<file path="config.mk">
export PLATFORM = ihp-sg13g2
export DESIGN_NAME = ysyx22041405_lsu_flat
export DESIGN_NICKNAME = d
export VERILOG_FILES = /design/src/rtl/ysyx22041405_lsu_if.sv /design/src/rtl/ysyx22041405_lsu.sv /design/src/flat_wrapper.sv
export SDC_FILE = /design/constraint.sdc
export NUM_CORES = 1
export LEC_CHECK = 0
export BUFFER_PORTS_ARGS = -buffer_cell sg13g2_buf_1
export CORE_AREA = 25 25 192 195
export DETAILED_ROUTE_END_ITERATION = 8
export DIE_AREA = 0 0 217 220
export PLACE_DENSITY_LB_ADDON = 0.05
export REMOVE_ABC_BUFFERS = 1
export SYNTH_ARGS = -nofsm -noshare
export SYNTH_HDL_FRONTEND = slang
export SYNTH_SLANG_ARGS = --single-unit
</file>
<file path="constraint.sdc">
create_clock -name clk -period 3.08 [get_ports clk]
set_clock_uncertainty 0.2 [all_clocks]
set_input_delay 0.308 -clock clk [delete_from_list [all_inputs] [get_ports clk]]
set_output_delay 0.308 -clock clk [all_outputs]
set_load 0.005 [all_outputs]
</file>
<file path="src/rtl/ysyx22041405_lsu_if.sv">
// Handshake bundle for the ysyx22041405 load/store unit: instruction in, data-memory
// request/response, and write-back out. The LSU uses the master view.
interface ysyx22041405_lsu_if #(
   parameter int unsigned WIDTH = 32
);
   localparam int unsigned STRB = WIDTH / 8;

   logic             in_valid;
   logic             in_ready;
   logic [WIDTH-1:0] in_alu_result;
   logic [WIDTH-1:0] in_pc_add4;
   logic [WIDTH-1:0] in_rs2;
   logic [1:0]       in_mem_op;
   logic [1:0]       in_size;
   logic             in_unsigned;
   logic             in_wb_sel;

   logic             req_valid;
   logic             req_ready;
   logic [WIDTH-1:0] req_addr;
   logic             req_we;
   logic [WIDTH-1:0] req_wdata;
   logic [STRB-1:0]  req_wstrb;

   logic             rsp_valid;
   logic [WIDTH-1:0] rsp_rdata;

   logic             out_valid;
   logic             out_ready;
   logic [WIDTH-1:0] out_rf_wdata;
   logic             out_rf_we;
   logic             out_misalign;

   modport master (
      input  in_valid, in_alu_result, in_pc_add4, in_rs2, in_mem_op, in_size, in_unsigned,
             in_wb_sel, req_ready, rsp_valid, rsp_rdata, out_ready,
      output in_ready, req_valid, req_addr, req_we, req_wdata, req_wstrb, out_valid,
             out_rf_wdata, out_rf_we, out_misalign
   );

   modport slave (
      output in_valid, in_alu_result, in_pc_add4, in_rs2, in_mem_op, in_size, in_unsigned,
             in_wb_sel, req_ready, rsp_valid, rsp_rdata, out_ready,
      input  in_ready, req_valid, req_addr, req_we, req_wdata, req_wstrb, out_valid,
             out_rf_wdata, out_rf_we, out_misalign
   );
endinterface

</file>
<file path="src/rtl/ysyx22041405_lsu.sv">
// Memory-stage load/store unit: one instruction in flight, alignment checks, byte-lane
// steering, request/response bus with wait states, extended load data to write-back.
module ysyx22041405_lsu #(
   parameter int unsigned WIDTH = 32
) (
   input logic                clk,
   input logic                rst,
   ysyx22041405_lsu_if.master bus
);
   localparam int unsigned STRB = WIDTH / 8;
   localparam int unsigned OffW = $clog2(STRB);

   typedef enum logic [1:0] {StIdle, StReq, StWait, StDone} state_e;

   state_e           state_q, state_d;
   logic [WIDTH-1:0] addr_q, addr_d;
   logic [WIDTH-1:0] wdata_q, wdata_d;
   logic [STRB-1:0]  wstrb_q, wstrb_d;
   logic             we_q, we_d;
   logic [WIDTH-1:0] rf_wdata_q, rf_wdata_d;
   logic             rf_we_q, rf_we_d;
   logic             misalign_q, misalign_d;
   logic             unsigned_q, unsigned_d;
   logic [1:0]       size_q, size_d;
   logic [OffW-1:0]  off_q, off_d;

   logic [OffW-1:0]  in_off;
   logic             is_load, is_store, misalign;
   logic [STRB-1:0]  in_strb;
   logic [WIDTH-1:0] ld_shift, ld_keep, ld_data;
   logic             ld_sign;

   assign in_off   = bus.in_alu_result[OffW-1:0];
   assign is_load  = bus.in_mem_op == 2'b01;
   assign is_store = bus.in_mem_op == 2'b10;

   // Dword never fits a 32-bit bus, regardless of address.
   always_comb begin
      unique case (bus.in_size)
         2'b00:   misalign = 1'b0;
         2'b01:   misalign = bus.in_alu_result[0];
         2'b10:   misalign = |bus.in_alu_result[1:0];
         default: misalign = (WIDTH == 32) || (|bus.in_alu_result[2:0]);
      endcase
   end

   always_comb begin
      in_strb = '0;
      for (int i = 0; i < int'(STRB); i++) begin
         in_strb[i] = (i >= int'(in_off)) && (i < int'(in_off) + (1 << bus.in_size));
      end
   end

   // Load extraction: bits above the access size are replaced by the sign (or zero).
   always_comb begin
      ld_shift = bus.rsp_rdata >> {off_q, 3'b000};
      ld_keep  = '0;
      for (int i = 0; i < int'(WIDTH); i++) begin
         ld_keep[i] = i < (8 << size_q);
      end
      unique case (size_q)
         2'b00:   ld_sign = ld_shift[7];
         2'b01:   ld_sign = ld_shift[15];
         2'b10:   ld_sign = ld_shift[31];
         default: ld_sign = ld_shift[WIDTH-1];
      endcase
      ld_data = (ld_shift & ld_keep) | ({WIDTH{ld_sign & ~unsigned_q}} & ~ld_keep);
   end

   always_comb begin
      state_d    = state_q;
      addr_d     = addr_q;
      wdata_d    = wdata_q;
      wstrb_d    = wstrb_q;
      we_d       = we_q;
      rf_wdata_d = rf_wdata_q;
      rf_we_d    = rf_we_q;
      misalign_d = misalign_q;
      unsigned_d = unsigned_q;
      size_d     = size_q;
      off_d      = off_q;
      unique case (state_q)
         StIdle: begin
            if (bus.in_valid) begin
               size_d     = bus.in_size;
               unsigned_d = bus.in_unsigned;
               off_d      = in_off;
               addr_d     = {bus.in_alu_result[WIDTH-1:OffW], {OffW{1'b0}}};
               wdata_d    = bus.in_rs2 << {in_off, 3'b000};
               wstrb_d    = '0;
               we_d       = 1'b0;
               misalign_d = 1'b0;
               rf_we_d    = 1'b0;
               rf_wdata_d = '0;
               if ((is_load || is_store) && misalign) begin
                  misalign_d = 1'b1;
                  state_d    = StDone;
               end else if (is_load) begin
                  rf_we_d = 1'b1;
                  state_d = StReq;
               end else if (is_store) begin
                  we_d    = 1'b1;
                  wstrb_d = in_strb;
                  state_d = StReq;
               end else begin
                  rf_we_d    = 1'b1;
                  rf_wdata_d = bus.in_wb_sel ? bus.in_alu_result : bus.in_pc_add4;
                  state_d    = StDone;
               end
            end
         end
         StReq: begin
            if (bus.req_ready) state_d = StWait;
         end
         StWait: begin
            if (bus.rsp_valid) begin
               if (!we_q) rf_wdata_d = ld_data;
               state_d = StDone;
            end
         end
         StDone: begin
            if (bus.out_ready) state_d = StIdle;
         end
      endcase
   end

   always_ff @(posedge clk or posedge rst) begin
      if (rst) begin
         state_q    <= StIdle;
         addr_q     <= '0;
         wdata_q    <= '0;
         wstrb_q    <= '0;
         we_q       <= 1'b0;
         rf_wdata_q <= '0;
         rf_we_q    <= 1'b0;
         misalign_q <= 1'b0;
         unsigned_q <= 1'b0;
         size_q     <= 2'b00;
         off_q      <= '0;
      end else begin
         state_q    <= state_d;
         addr_q     <= addr_d;
         wdata_q    <= wdata_d;
         wstrb_q    <= wstrb_d;
         we_q       <= we_d;
         rf_wdata_q <= rf_wdata_d;
         rf_we_q    <= rf_we_d;
         misalign_q <= misalign_d;
         unsigned_q <= unsigned_d;
         size_q     <= size_d;
         off_q      <= off_d;
      end
   end

   assign bus.in_ready     = state_q == StIdle;
   assign bus.req_valid    = state_q == StReq;
   assign bus.req_addr     = addr_q;
   assign bus.req_we       = we_q;
   assign bus.req_wdata    = wdata_q;
   assign bus.req_wstrb    = wstrb_q;
   assign bus.out_valid    = state_q == StDone;
   assign bus.out_rf_wdata = rf_wdata_q;
   assign bus.out_rf_we    = rf_we_q;
   assign bus.out_misalign = misalign_q;
endmodule

</file>
<file path="src/flat_wrapper.sv">
// flat-port wrapper written by rule: the top's interface ports become plain ports
module ysyx22041405_lsu_flat 
#(
   parameter int unsigned WIDTH = 32
)
  (clk, rst, bus_in_valid, bus_in_alu_result, bus_in_pc_add4, bus_in_rs2, bus_in_mem_op, bus_in_size, bus_in_unsigned, bus_in_wb_sel, bus_req_ready, bus_rsp_valid, bus_rsp_rdata, bus_out_ready, bus_in_ready, bus_req_valid, bus_req_addr, bus_req_we, bus_req_wdata, bus_req_wstrb, bus_out_valid, bus_out_rf_wdata, bus_out_rf_we, bus_out_misalign);
  ysyx22041405_lsu_if #(.WIDTH(WIDTH)) bus_i ();
  input logic clk;
  input logic rst;
  input wire logic [$bits(bus_i.in_valid)-1:0] bus_in_valid;
  input wire logic [$bits(bus_i.in_alu_result)-1:0] bus_in_alu_result;
  input wire logic [$bits(bus_i.in_pc_add4)-1:0] bus_in_pc_add4;
  input wire logic [$bits(bus_i.in_rs2)-1:0] bus_in_rs2;
  input wire logic [$bits(bus_i.in_mem_op)-1:0] bus_in_mem_op;
  input wire logic [$bits(bus_i.in_size)-1:0] bus_in_size;
  input wire logic [$bits(bus_i.in_unsigned)-1:0] bus_in_unsigned;
  input wire logic [$bits(bus_i.in_wb_sel)-1:0] bus_in_wb_sel;
  input wire logic [$bits(bus_i.req_ready)-1:0] bus_req_ready;
  input wire logic [$bits(bus_i.rsp_valid)-1:0] bus_rsp_valid;
  input wire logic [$bits(bus_i.rsp_rdata)-1:0] bus_rsp_rdata;
  input wire logic [$bits(bus_i.out_ready)-1:0] bus_out_ready;
  output wire logic [$bits(bus_i.in_ready)-1:0] bus_in_ready;
  output wire logic [$bits(bus_i.req_valid)-1:0] bus_req_valid;
  output wire logic [$bits(bus_i.req_addr)-1:0] bus_req_addr;
  output wire logic [$bits(bus_i.req_we)-1:0] bus_req_we;
  output wire logic [$bits(bus_i.req_wdata)-1:0] bus_req_wdata;
  output wire logic [$bits(bus_i.req_wstrb)-1:0] bus_req_wstrb;
  output wire logic [$bits(bus_i.out_valid)-1:0] bus_out_valid;
  output wire logic [$bits(bus_i.out_rf_wdata)-1:0] bus_out_rf_wdata;
  output wire logic [$bits(bus_i.out_rf_we)-1:0] bus_out_rf_we;
  output wire logic [$bits(bus_i.out_misalign)-1:0] bus_out_misalign;
  assign bus_i.in_valid = bus_in_valid;
  assign bus_i.in_alu_result = bus_in_alu_result;
  assign bus_i.in_pc_add4 = bus_in_pc_add4;
  assign bus_i.in_rs2 = bus_in_rs2;
  assign bus_i.in_mem_op = bus_in_mem_op;
  assign bus_i.in_size = bus_in_size;
  assign bus_i.in_unsigned = bus_in_unsigned;
  assign bus_i.in_wb_sel = bus_in_wb_sel;
  assign bus_i.req_ready = bus_req_ready;
  assign bus_i.rsp_valid = bus_rsp_valid;
  assign bus_i.rsp_rdata = bus_rsp_rdata;
  assign bus_i.out_ready = bus_out_ready;
  assign bus_in_ready = bus_i.in_ready;
  assign bus_req_valid = bus_i.req_valid;
  assign bus_req_addr = bus_i.req_addr;
  assign bus_req_we = bus_i.req_we;
  assign bus_req_wdata = bus_i.req_wdata;
  assign bus_req_wstrb = bus_i.req_wstrb;
  assign bus_out_valid = bus_i.out_valid;
  assign bus_out_rf_wdata = bus_i.out_rf_wdata;
  assign bus_out_rf_we = bus_i.out_rf_we;
  assign bus_out_misalign = bus_i.out_misalign;
  ysyx22041405_lsu #(.WIDTH(WIDTH)) u_core (.clk(clk), .rst(rst), .bus(bus_i));
endmodule
</file>
<file path="ihp-sg13g2_excerpts/config.mk">
# From ihp-sg13g2/config.mk (excerpt)
# A value set with ?= is a default, which the design's own settings replace.
export DONT_USE_CELLS += \
sg13g2_lgcp_1 \
sg13g2_sighold \
sg13g2_slgcp_1 \
sg13g2_dfrbp_2
export IO_PLACER_V ?= Metal2
export IO_PLACER_H ?= Metal3
export CORE_MARGIN ?= 17.5
export PLACE_DENSITY ?= 0.65
export MIN_ROUTING_LAYER    ?= Metal2
export MAX_ROUTING_LAYER    ?= Metal5
</file>
<file path="ihp-sg13g2_excerpts/tech.lef">
# From ihp-sg13g2/lef/sg13g2_tech.lef (excerpt)
LAYER Metal1
  TYPE ROUTING ;
  DIRECTION HORIZONTAL ;
  PITCH 0.42 ;
  WIDTH 0.16 ;
END Metal1
LAYER Metal2
  TYPE ROUTING ;
  DIRECTION VERTICAL ;
  PITCH 0.48 ;
  WIDTH 0.20 ;
END Metal2
LAYER Metal3
  TYPE ROUTING ;
  DIRECTION HORIZONTAL ;
  PITCH 0.42 ;
  WIDTH 0.20 ;
END Metal3
LAYER Metal4
  TYPE ROUTING ;
  DIRECTION VERTICAL ;
  PITCH 0.48 ;
  WIDTH 0.20 ;
END Metal4
LAYER Metal5
  TYPE ROUTING ;
  DIRECTION HORIZONTAL ;
  PITCH 0.42 ;
  WIDTH 0.20 ;
END Metal5
# From ihp-sg13g2/lef/sg13g2_stdcell.lef (excerpt)
SITE CoreSite
  CLASS CORE ;
  SIZE 0.48 BY 3.78 ;
END CoreSite
</file>
<file path="ihp-sg13g2_excerpts/setRC.tcl">
# From ihp-sg13g2/setRC.tcl (excerpt)
# kohm/um and pF/um, for estimates until the routed wires are extracted.
set_layer_rc -layer Metal2 -resistance 2.53519E-03 -capacitance 1.69121E-04
set_layer_rc -layer Metal3 -resistance 1.54329E-03 -capacitance 1.82832E-04
set_layer_rc -layer Metal4 -resistance 6.31424E-04 -capacitance 1.66454E-04
set_layer_rc -layer Metal5 -resistance 6.84051E-04 -capacitance 8.57431E-05
set_wire_rc -signal -resistance 2.07259E-03 -capacitance 1.73072E-04
set_wire_rc -clock -resistance 2.48603E-03 -capacitance 1.44812E-04
</file>
<file path="ihp-sg13g2_excerpts/cells.lib">
/* Parts of the Liberty data used for synthesis and timing (excerpt, values as in the source). It
   holds, for a selection of cell families, the type with the most total area after synthesis. It
   also covers part of the worst setup path after synthesis. Some of that path's arcs have their
   delay table, with only the index points near the path's slews and loads. Of an arc's conditions,
   only those that set its delay on the path are kept. Other cells, attributes and tables are
   omitted. */
/* ihp-sg13g2/lib/sg13g2_stdcell_typ_1p20V_25C.lib */
library (sg13g2_stdcell_typ_1p20V_25C) {
  delay_model : table_lookup;
  capacitive_load_unit (1,pf);
  leakage_power_unit : "1pW";
  time_unit : "1ns";
  voltage_unit : "1V";
  nom_temperature : 25;
  nom_voltage : 1.2;
  operating_conditions (sg13g2_stdcell_typ_1p20V_25C) {
    process : 1;
    temperature : 25;
    voltage : 1.2;
  }
  lu_table_template (TIMING_DELAY_7x7ds1) {
    variable_1 : input_net_transition;
    variable_2 : total_output_net_capacitance;
  }
  cell (sg13g2_buf_2) {
    area : 9.072;
    pin (X) {
      direction : "output";
      function : "A";
      timing () {
        related_pin : "A";
        timing_sense : positive_unate;
        timing_type : combinational;
        cell_rise (TIMING_DELAY_7x7ds1) {
          index_1 ("0.0186, 0.0966");
          index_2 ("0.001, 0.0468");
          values ( \
            "0.0560683, 0.126202", \
            "0.0935084, 0.164723" \
          );
        }
      }
    }
    pin (A) {
      direction : "input";
      capacitance : 0.00261926;
      rise_capacitance : 0.002663;
      fall_capacitance : 0.00257552;
    }
  }
  cell (sg13g2_dfrbpq_1) {
    area : 48.9888;
    cell_leakage_power : 510.516;
    pin (Q) {
      direction : "output";
      function : "IQ";
    }
    pin (CLK) {
      direction : "input";
      capacitance : 0.00276968;
      rise_capacitance : 0.00296935;
      fall_capacitance : 0.00253673;
    }
    pin (D) {
      direction : "input";
      capacitance : 0.00141962;
      rise_capacitance : 0.00140953;
      fall_capacitance : 0.00142972;
    }
    pin (RESET_B) {
      direction : "input";
      capacitance : 0.00508666;
      rise_capacitance : 0.00509659;
      fall_capacitance : 0.00507838;
    }
    ff (IQ,IQN) {
      clear : "RESET_B'";
      clocked_on : "CLK";
      next_state : "D";
    }
  }
  cell (sg13g2_mux2_1) {
    area : 18.144;
    cell_leakage_power : 246.339;
    pin (X) {
      direction : "output";
      function : "(!S*A0)+(S*A1)";
      timing () {
        related_pin : "A1";
        timing_sense : positive_unate;
        timing_type : combinational;
        cell_fall (TIMING_DELAY_7x7ds1) {
          index_1 ("0.0186, 0.0966");
          index_2 ("0.001, 0.0234");
          values ( \
            "0.0969935, 0.171768", \
            "0.128675, 0.204437" \
          );
        }
      }
      timing () {
        related_pin : "S";
        timing_sense : negative_unate;
        timing_type : combinational;
        when : "(A0 * !A1)";
        cell_fall (TIMING_DELAY_7x7ds1) {
          index_1 ("0.0186, 0.0966");
          index_2 ("0.001, 0.0234");
          values ( \
            "0.138607, 0.204684", \
            "0.171992, 0.237997" \
          );
        }
      }
    }
    pin (A0) {
      direction : "input";
      capacitance : 0.00278055;
      rise_capacitance : 0.00282301;
      fall_capacitance : 0.00273808;
    }
    pin (A1) {
      direction : "input";
      capacitance : 0.00288461;
      rise_capacitance : 0.0029269;
      fall_capacitance : 0.00284232;
    }
    pin (S) {
      direction : "input";
      capacitance : 0.00505031;
      rise_capacitance : 0.00509659;
      fall_capacitance : 0.00500403;
    }
  }
  cell (sg13g2_nand2_1) {
    area : 7.2576;
    cell_leakage_power : 81.2456;
    pin (Y) {
      direction : "output";
      function : "!(A*B)";
      timing () {
        related_pin : "B";
        timing_sense : negative_unate;
        timing_type : combinational;
        cell_rise (TIMING_DELAY_7x7ds1) {
          index_1 ("0.0186, 0.0966");
          index_2 ("0.001, 0.0234, 0.039");
          values ( \
            "0.0264791, 0.090237, 0.133536", \
            "0.0522366, 0.133473, 0.178013" \
          );
        }
      }
    }
    pin (A) {
      direction : "input";
      capacitance : 0.00288593;
      rise_capacitance : 0.00292764;
      fall_capacitance : 0.00284422;
    }
    pin (B) {
      direction : "input";
      capacitance : 0.00297812;
      rise_capacitance : 0.00309603;
      fall_capacitance : 0.0028602;
    }
  }
  cell (sg13g2_o21ai_1) {
    area : 9.072;
    cell_leakage_power : 126.64;
    pin (Y) {
      direction : "output";
      function : "!((A1+A2)*B1)";
      timing () {
        related_pin : "B1";
        timing_sense : negative_unate;
        timing_type : combinational;
        when : "(!A1 * A2)";
        cell_fall (TIMING_DELAY_7x7ds1) {
          index_1 ("0.0186, 0.0966");
          index_2 ("0.001, 0.0234");
          values ( \
            "0.0305325, 0.125421", \
            "0.0513187, 0.164905" \
          );
        }
      }
    }
    pin (A1) {
      direction : "input";
      capacitance : 0.00337155;
      rise_capacitance : 0.00346418;
      fall_capacitance : 0.00327892;
    }
    pin (A2) {
      direction : "input";
      capacitance : 0.0033406;
      rise_capacitance : 0.00352754;
      fall_capacitance : 0.00315366;
    }
    pin (B1) {
      direction : "input";
      capacitance : 0.00320963;
      rise_capacitance : 0.00329962;
      fall_capacitance : 0.00311964;
    }
  }
}
</file>
### Use of the excerpt's cells after synthesis

Cells by type:

| cell | count | area of all instances (um^2) |
|---|---|---|
| dfrbpq_1 | 108 | 5290.8 |
| mux2_1 | 96 | 1741.8 |
| o21ai_1 | 57 | 517.1 |
| nand2_1 | 56 | 406.4 |
| buf_2 | 15 | 136.1 |
| other types (29) | 269 | 2802.0 |
| all cells | 601 | 10894.2 |

### Cell delays on the worst setup path before layout

No wires, ideal clock.

| launch | value |
|---|---|
| path type | input to register |
| arrival at the input port | 0.3080 ns |

Arcs:

| cell | arc | transitions | input slew (ns) | fanout | load (pF) | cell delay (ns) |
|---|---|---|---|---|---|---|
| buf_2 | A->X | rise->rise | 0.0000 | 4 | 0.0157 | 0.0695 |
| buf_4 | A->X | rise->rise | 0.0428 | 10 | 0.0449 | 0.1198 |
| buf_2 | A->X | rise->rise | 0.0614 | 10 | 0.0342 | 0.1278 |
| mux2_1 | S->X | rise->fall | 0.0802 | 1 | 0.0029 | 0.1705 |
| nand2_1 | B->Y | fall->rise | 0.0344 | 1 | 0.0033 | 0.0386 |
| o21ai_1 | B1->Y | rise->fall | 0.0410 | 1 | 0.0028 | 0.0448 |
| mux2_1 | A1->X | fall->fall | 0.0501 | 1 | 0.0014 | 0.1112 |

| end of the path | value |
|---|---|
| arrival time | 0.9902 ns |
| data required time | 2.7581 ns |
| setup slack | 1.7679 ns |

==> impl_metrics.yaml <==
status:
  status: "finished with violations"
  violations: "fanout limit"
finish:
  drive_gt1_frac: 0.03030
  n_antenna_cell: 0
  fin_nets: 1062
  syn_to_final_growth_pct: 27.98
global_routing:
  antenna_found_initial: 0
  grt_pass1_vias: 5910
  grt_remaining_overflow: 0
  grt_max_degree: 17
  grt_usage: 0.08482
  grt_pass1_wl_mm: 44.63
clocking:
  ctsHoldBuffers: 32
  cts_setup_buffers: 0
  htreeDepth: 4
  cts_tree: "built"
  clk_path_buf_depth: 2
  clkSinkCount: 108
  cts_root_buf: "buf_8"
  clk_pin_slew_ps: 30
  clock_latency_ps: 300
  post_cts_resized: 0
  cts_buffers: 17
worst_setup_path:
  cp.required_ps: 3050
  critical_path_class: "register to register"
  r2r_end: "u_core.bus.out_rf_wdata[27]"
  cp.arrival_ps: 1820
  reg2reg_from: "u_core.state_q[1]"
  r2r_cells: 8
  r2r_slack_ps: 1230
  end_kind: "register"
  cp-start-kind: "register"
  cp_max_fo: 8
floorplan:
  die_x_um: 217
  coreArea_um2: 27700
  rows: 44
  die_h_um: 220
  ios: 246
  dieArea_um2: 47740
  n_tap_cell: 0
  start_util: 0.3933
sta:
  setup-tns-final_ps: 0
  finalSetupViolations: 0
  drv_fanout: 1
  fin_crit_ps: 1853
  tightest_slew_ps: 344.0
  finalCritPeriodShare: 0.6015
  max_slew_margin: 0.8628
  hold_ws_ps: 18.13
  drv_slew: 0
  hold_viol: 0
  max_freq_ghz: 0.5398
  rsz0062_at_grt: "no"
logic_synthesis:
  synth-main-ff-cell: "dfrbpq_1"
  netlist_instances: 601
  synth.avg_cell_area_um2: 18.13
  yosysUniqueCellTypes: 34
  ys_seq_area_frac: 0.4857
  yosysWarnings: 1
  ys_ff_latch: 108
  synth_area_um2: 10900
worst_hold_path:
  hp-class: "input port to register"
  hp-start: "bus_in_rs2[1]"
  hold_path_end: "u_core.bus.req_wdata[1]"
  whs_path_depth: 3
routing:
  vias: 5557
  drcViolationCount: 0
  routed_via_density: 6.014
  postRouteAntennaNets: 0
  routedWlPerCell_um: 33.68
  wl_metal2_mm: 16.35
  drt-total-wl_mm: 31.12
  dr_wl_metal3_mm: 14.32
  first_iter_violations: 231
  wl_metal4_um: 446
  drtPass1Iterations: 4
pwr:
  clockPowerShare: 0.198
  p_sw_w: 0.001563
  swShare: 0.2620
  worst_ir_drop_vdd_uv: 5718
  power.density_nw_per_um2: 427.8
  p_int_w: 0.004402
  power.leakage_nw: 942.6
  power_frac_comb: 0.297
  power_frac_seq: 0.506
placement:
  gp_congestion: 0.5938
  dp_hpwl_mm: 26.24
  port_buffers: 243
job:
  drv_cap: 0
-- sequential cells by signal (all words and copies together) (netlist names) --
signal	count
u_core.size_q	2
u_core.bus.req_we	1
u_core.bus.req_addr	30
u_core.bus.out_rf_wdata	32
u_core.bus.req_wdata	32
u_core.bus.out_misalign	1
u_core.bus.req_wstrb	4
u_core.off_q	2
u_core.state_q	2
u_core.bus.out_rf_we	1
u_core.unsigned_q	1
-- final cells by class --
cell class	instances	area, um2
clock buffer	17	749.3
timing repair buffer	352	2854
multi-input combinational	416	4875
fill	1623	13760
sequential	108	5291
tie	2	14.52
clock inverter	4	21.77
inverter	25	137.9
-- worst max-delay path: stages, from the launching register on --
cell      delay, ps
dfrbpq_1        200
buf_1           160
nor2b_1         350
nor2_2          100
buf_1           150
buf_1           160
buf_1           180
a22oi_1         140
a22oi_1          70
-- logic make-up after synthesis --
| group | count (synthesis) | share of synthesized area |
|---|---|---|
| AND/OR/NAND/NOR | 152 | 0.1194 |
| multiplexers | 99 | 0.1687 |
| XOR/XNOR | 1 | 0.001332 |
| flip-flops | 108 | 0.4857 |
| other | 1 | 0.0006662 |
| AO/OA/AOI/OAI | 164 | 0.1579 |
| buffers and inverters | 76 | 0.06629 |
-- per-stage QoR --
stage	instances	total power (W)	setup slack (ps)	util	cell area, um2
after floorplan	551	0.003977	508.9	-	10320
after global placement	870	0.004785	1276	0.4561	12630
after detailed placement	870	0.004814	1246	0.4561	12630
after CTS	923	0.006041	1237	0.5028	13930
after global routing	924	0.006295	1084	0.5033	13940
final	924	0.005966	1227	0.5033	13940
-- cell usage in the layout (no fill, tap or decap), drive strengths merged --
cell type | Yosys | layout
a21o | 12 | 12
a21oi | 39 | 39
a221oi | 23 | 23
a22oi | 33 | 33
and2 | 11 | 11
and3 | 1 | 1
buf | 51 | 336
dfrbpq | 108 | 108
dlygate4sd3 | 0 | 33
inv | 25 | 29
mux2 | 97 | 97
mux4 | 2 | 2
nand2 | 58 | 58
nand2b | 7 | 7
nand3 | 8 | 8
nand3b | 2 | 2
nor2 | 16 | 16
nor2b | 21 | 21
nor3 | 22 | 22
nor4 | 3 | 3
o21ai | 57 | 57
or2 | 3 | 3
tielo | 1 | 2
xor2 | 1 | 1
-- cells in the mapped netlist (all sizes together) (8+ instances only) --
library cell,number,area share
buf,51,0.054
o21ai,57,0.047
nor2,16,0.012
nand2,58,0.039
a21oi,39,0.033
nor3,22,0.019
nand3,8,0.0067
nor2b,21,0.017
mux2,97,0.16
a221oi,23,0.031
a21o,12,0.014
inv,25,0.013
and2,11,0.0092
a22oi,33,0.033
dfrbpq,108,0.49
-- power by group through the flow --
stage	Combinational, W	Sequential [W]	Clock, W
after global routing	0.00197	0.00307	0.00126
after global placement	0.00176	0.00303	0
after detailed placement	0.00178	0.00303	0
after floorplan	0.000913	0.00306	0
after CTS	0.00181	0.00302	0.00121
final	0.00177	0.00302	0.00118
-- per-layer routing --
layer / share of wire / vias up / global-route usage
Metal5: 0 / - / 0
Metal4: 0.014 / 0 / 0.001385
Metal3: 0.46 / 61 / 0.1397
Metal2: 0.53 / 2614 / 0.2056
Metal1: - / 2882 / -
-- worst max path at each step --
stage,slack (ps),from,to
after floorplan,510,rst,u_core.bus.out_misalign
after global placement,1280,bus_in_wb_sel,u_core.bus.out_rf_wdata[22]
after detailed placement,1250,u_core.state_q[1],u_core.bus.out_rf_wdata[27]
after CTS,1240,u_core.state_q[1],u_core.bus.out_rf_wdata[27]
after global routing,1080,u_core.state_q[1],u_core.bus.out_rf_wdata[26]
final,1230,u_core.state_q[1],u_core.bus.out_rf_wdata[27]
Power figures use the tool's default switching activity.
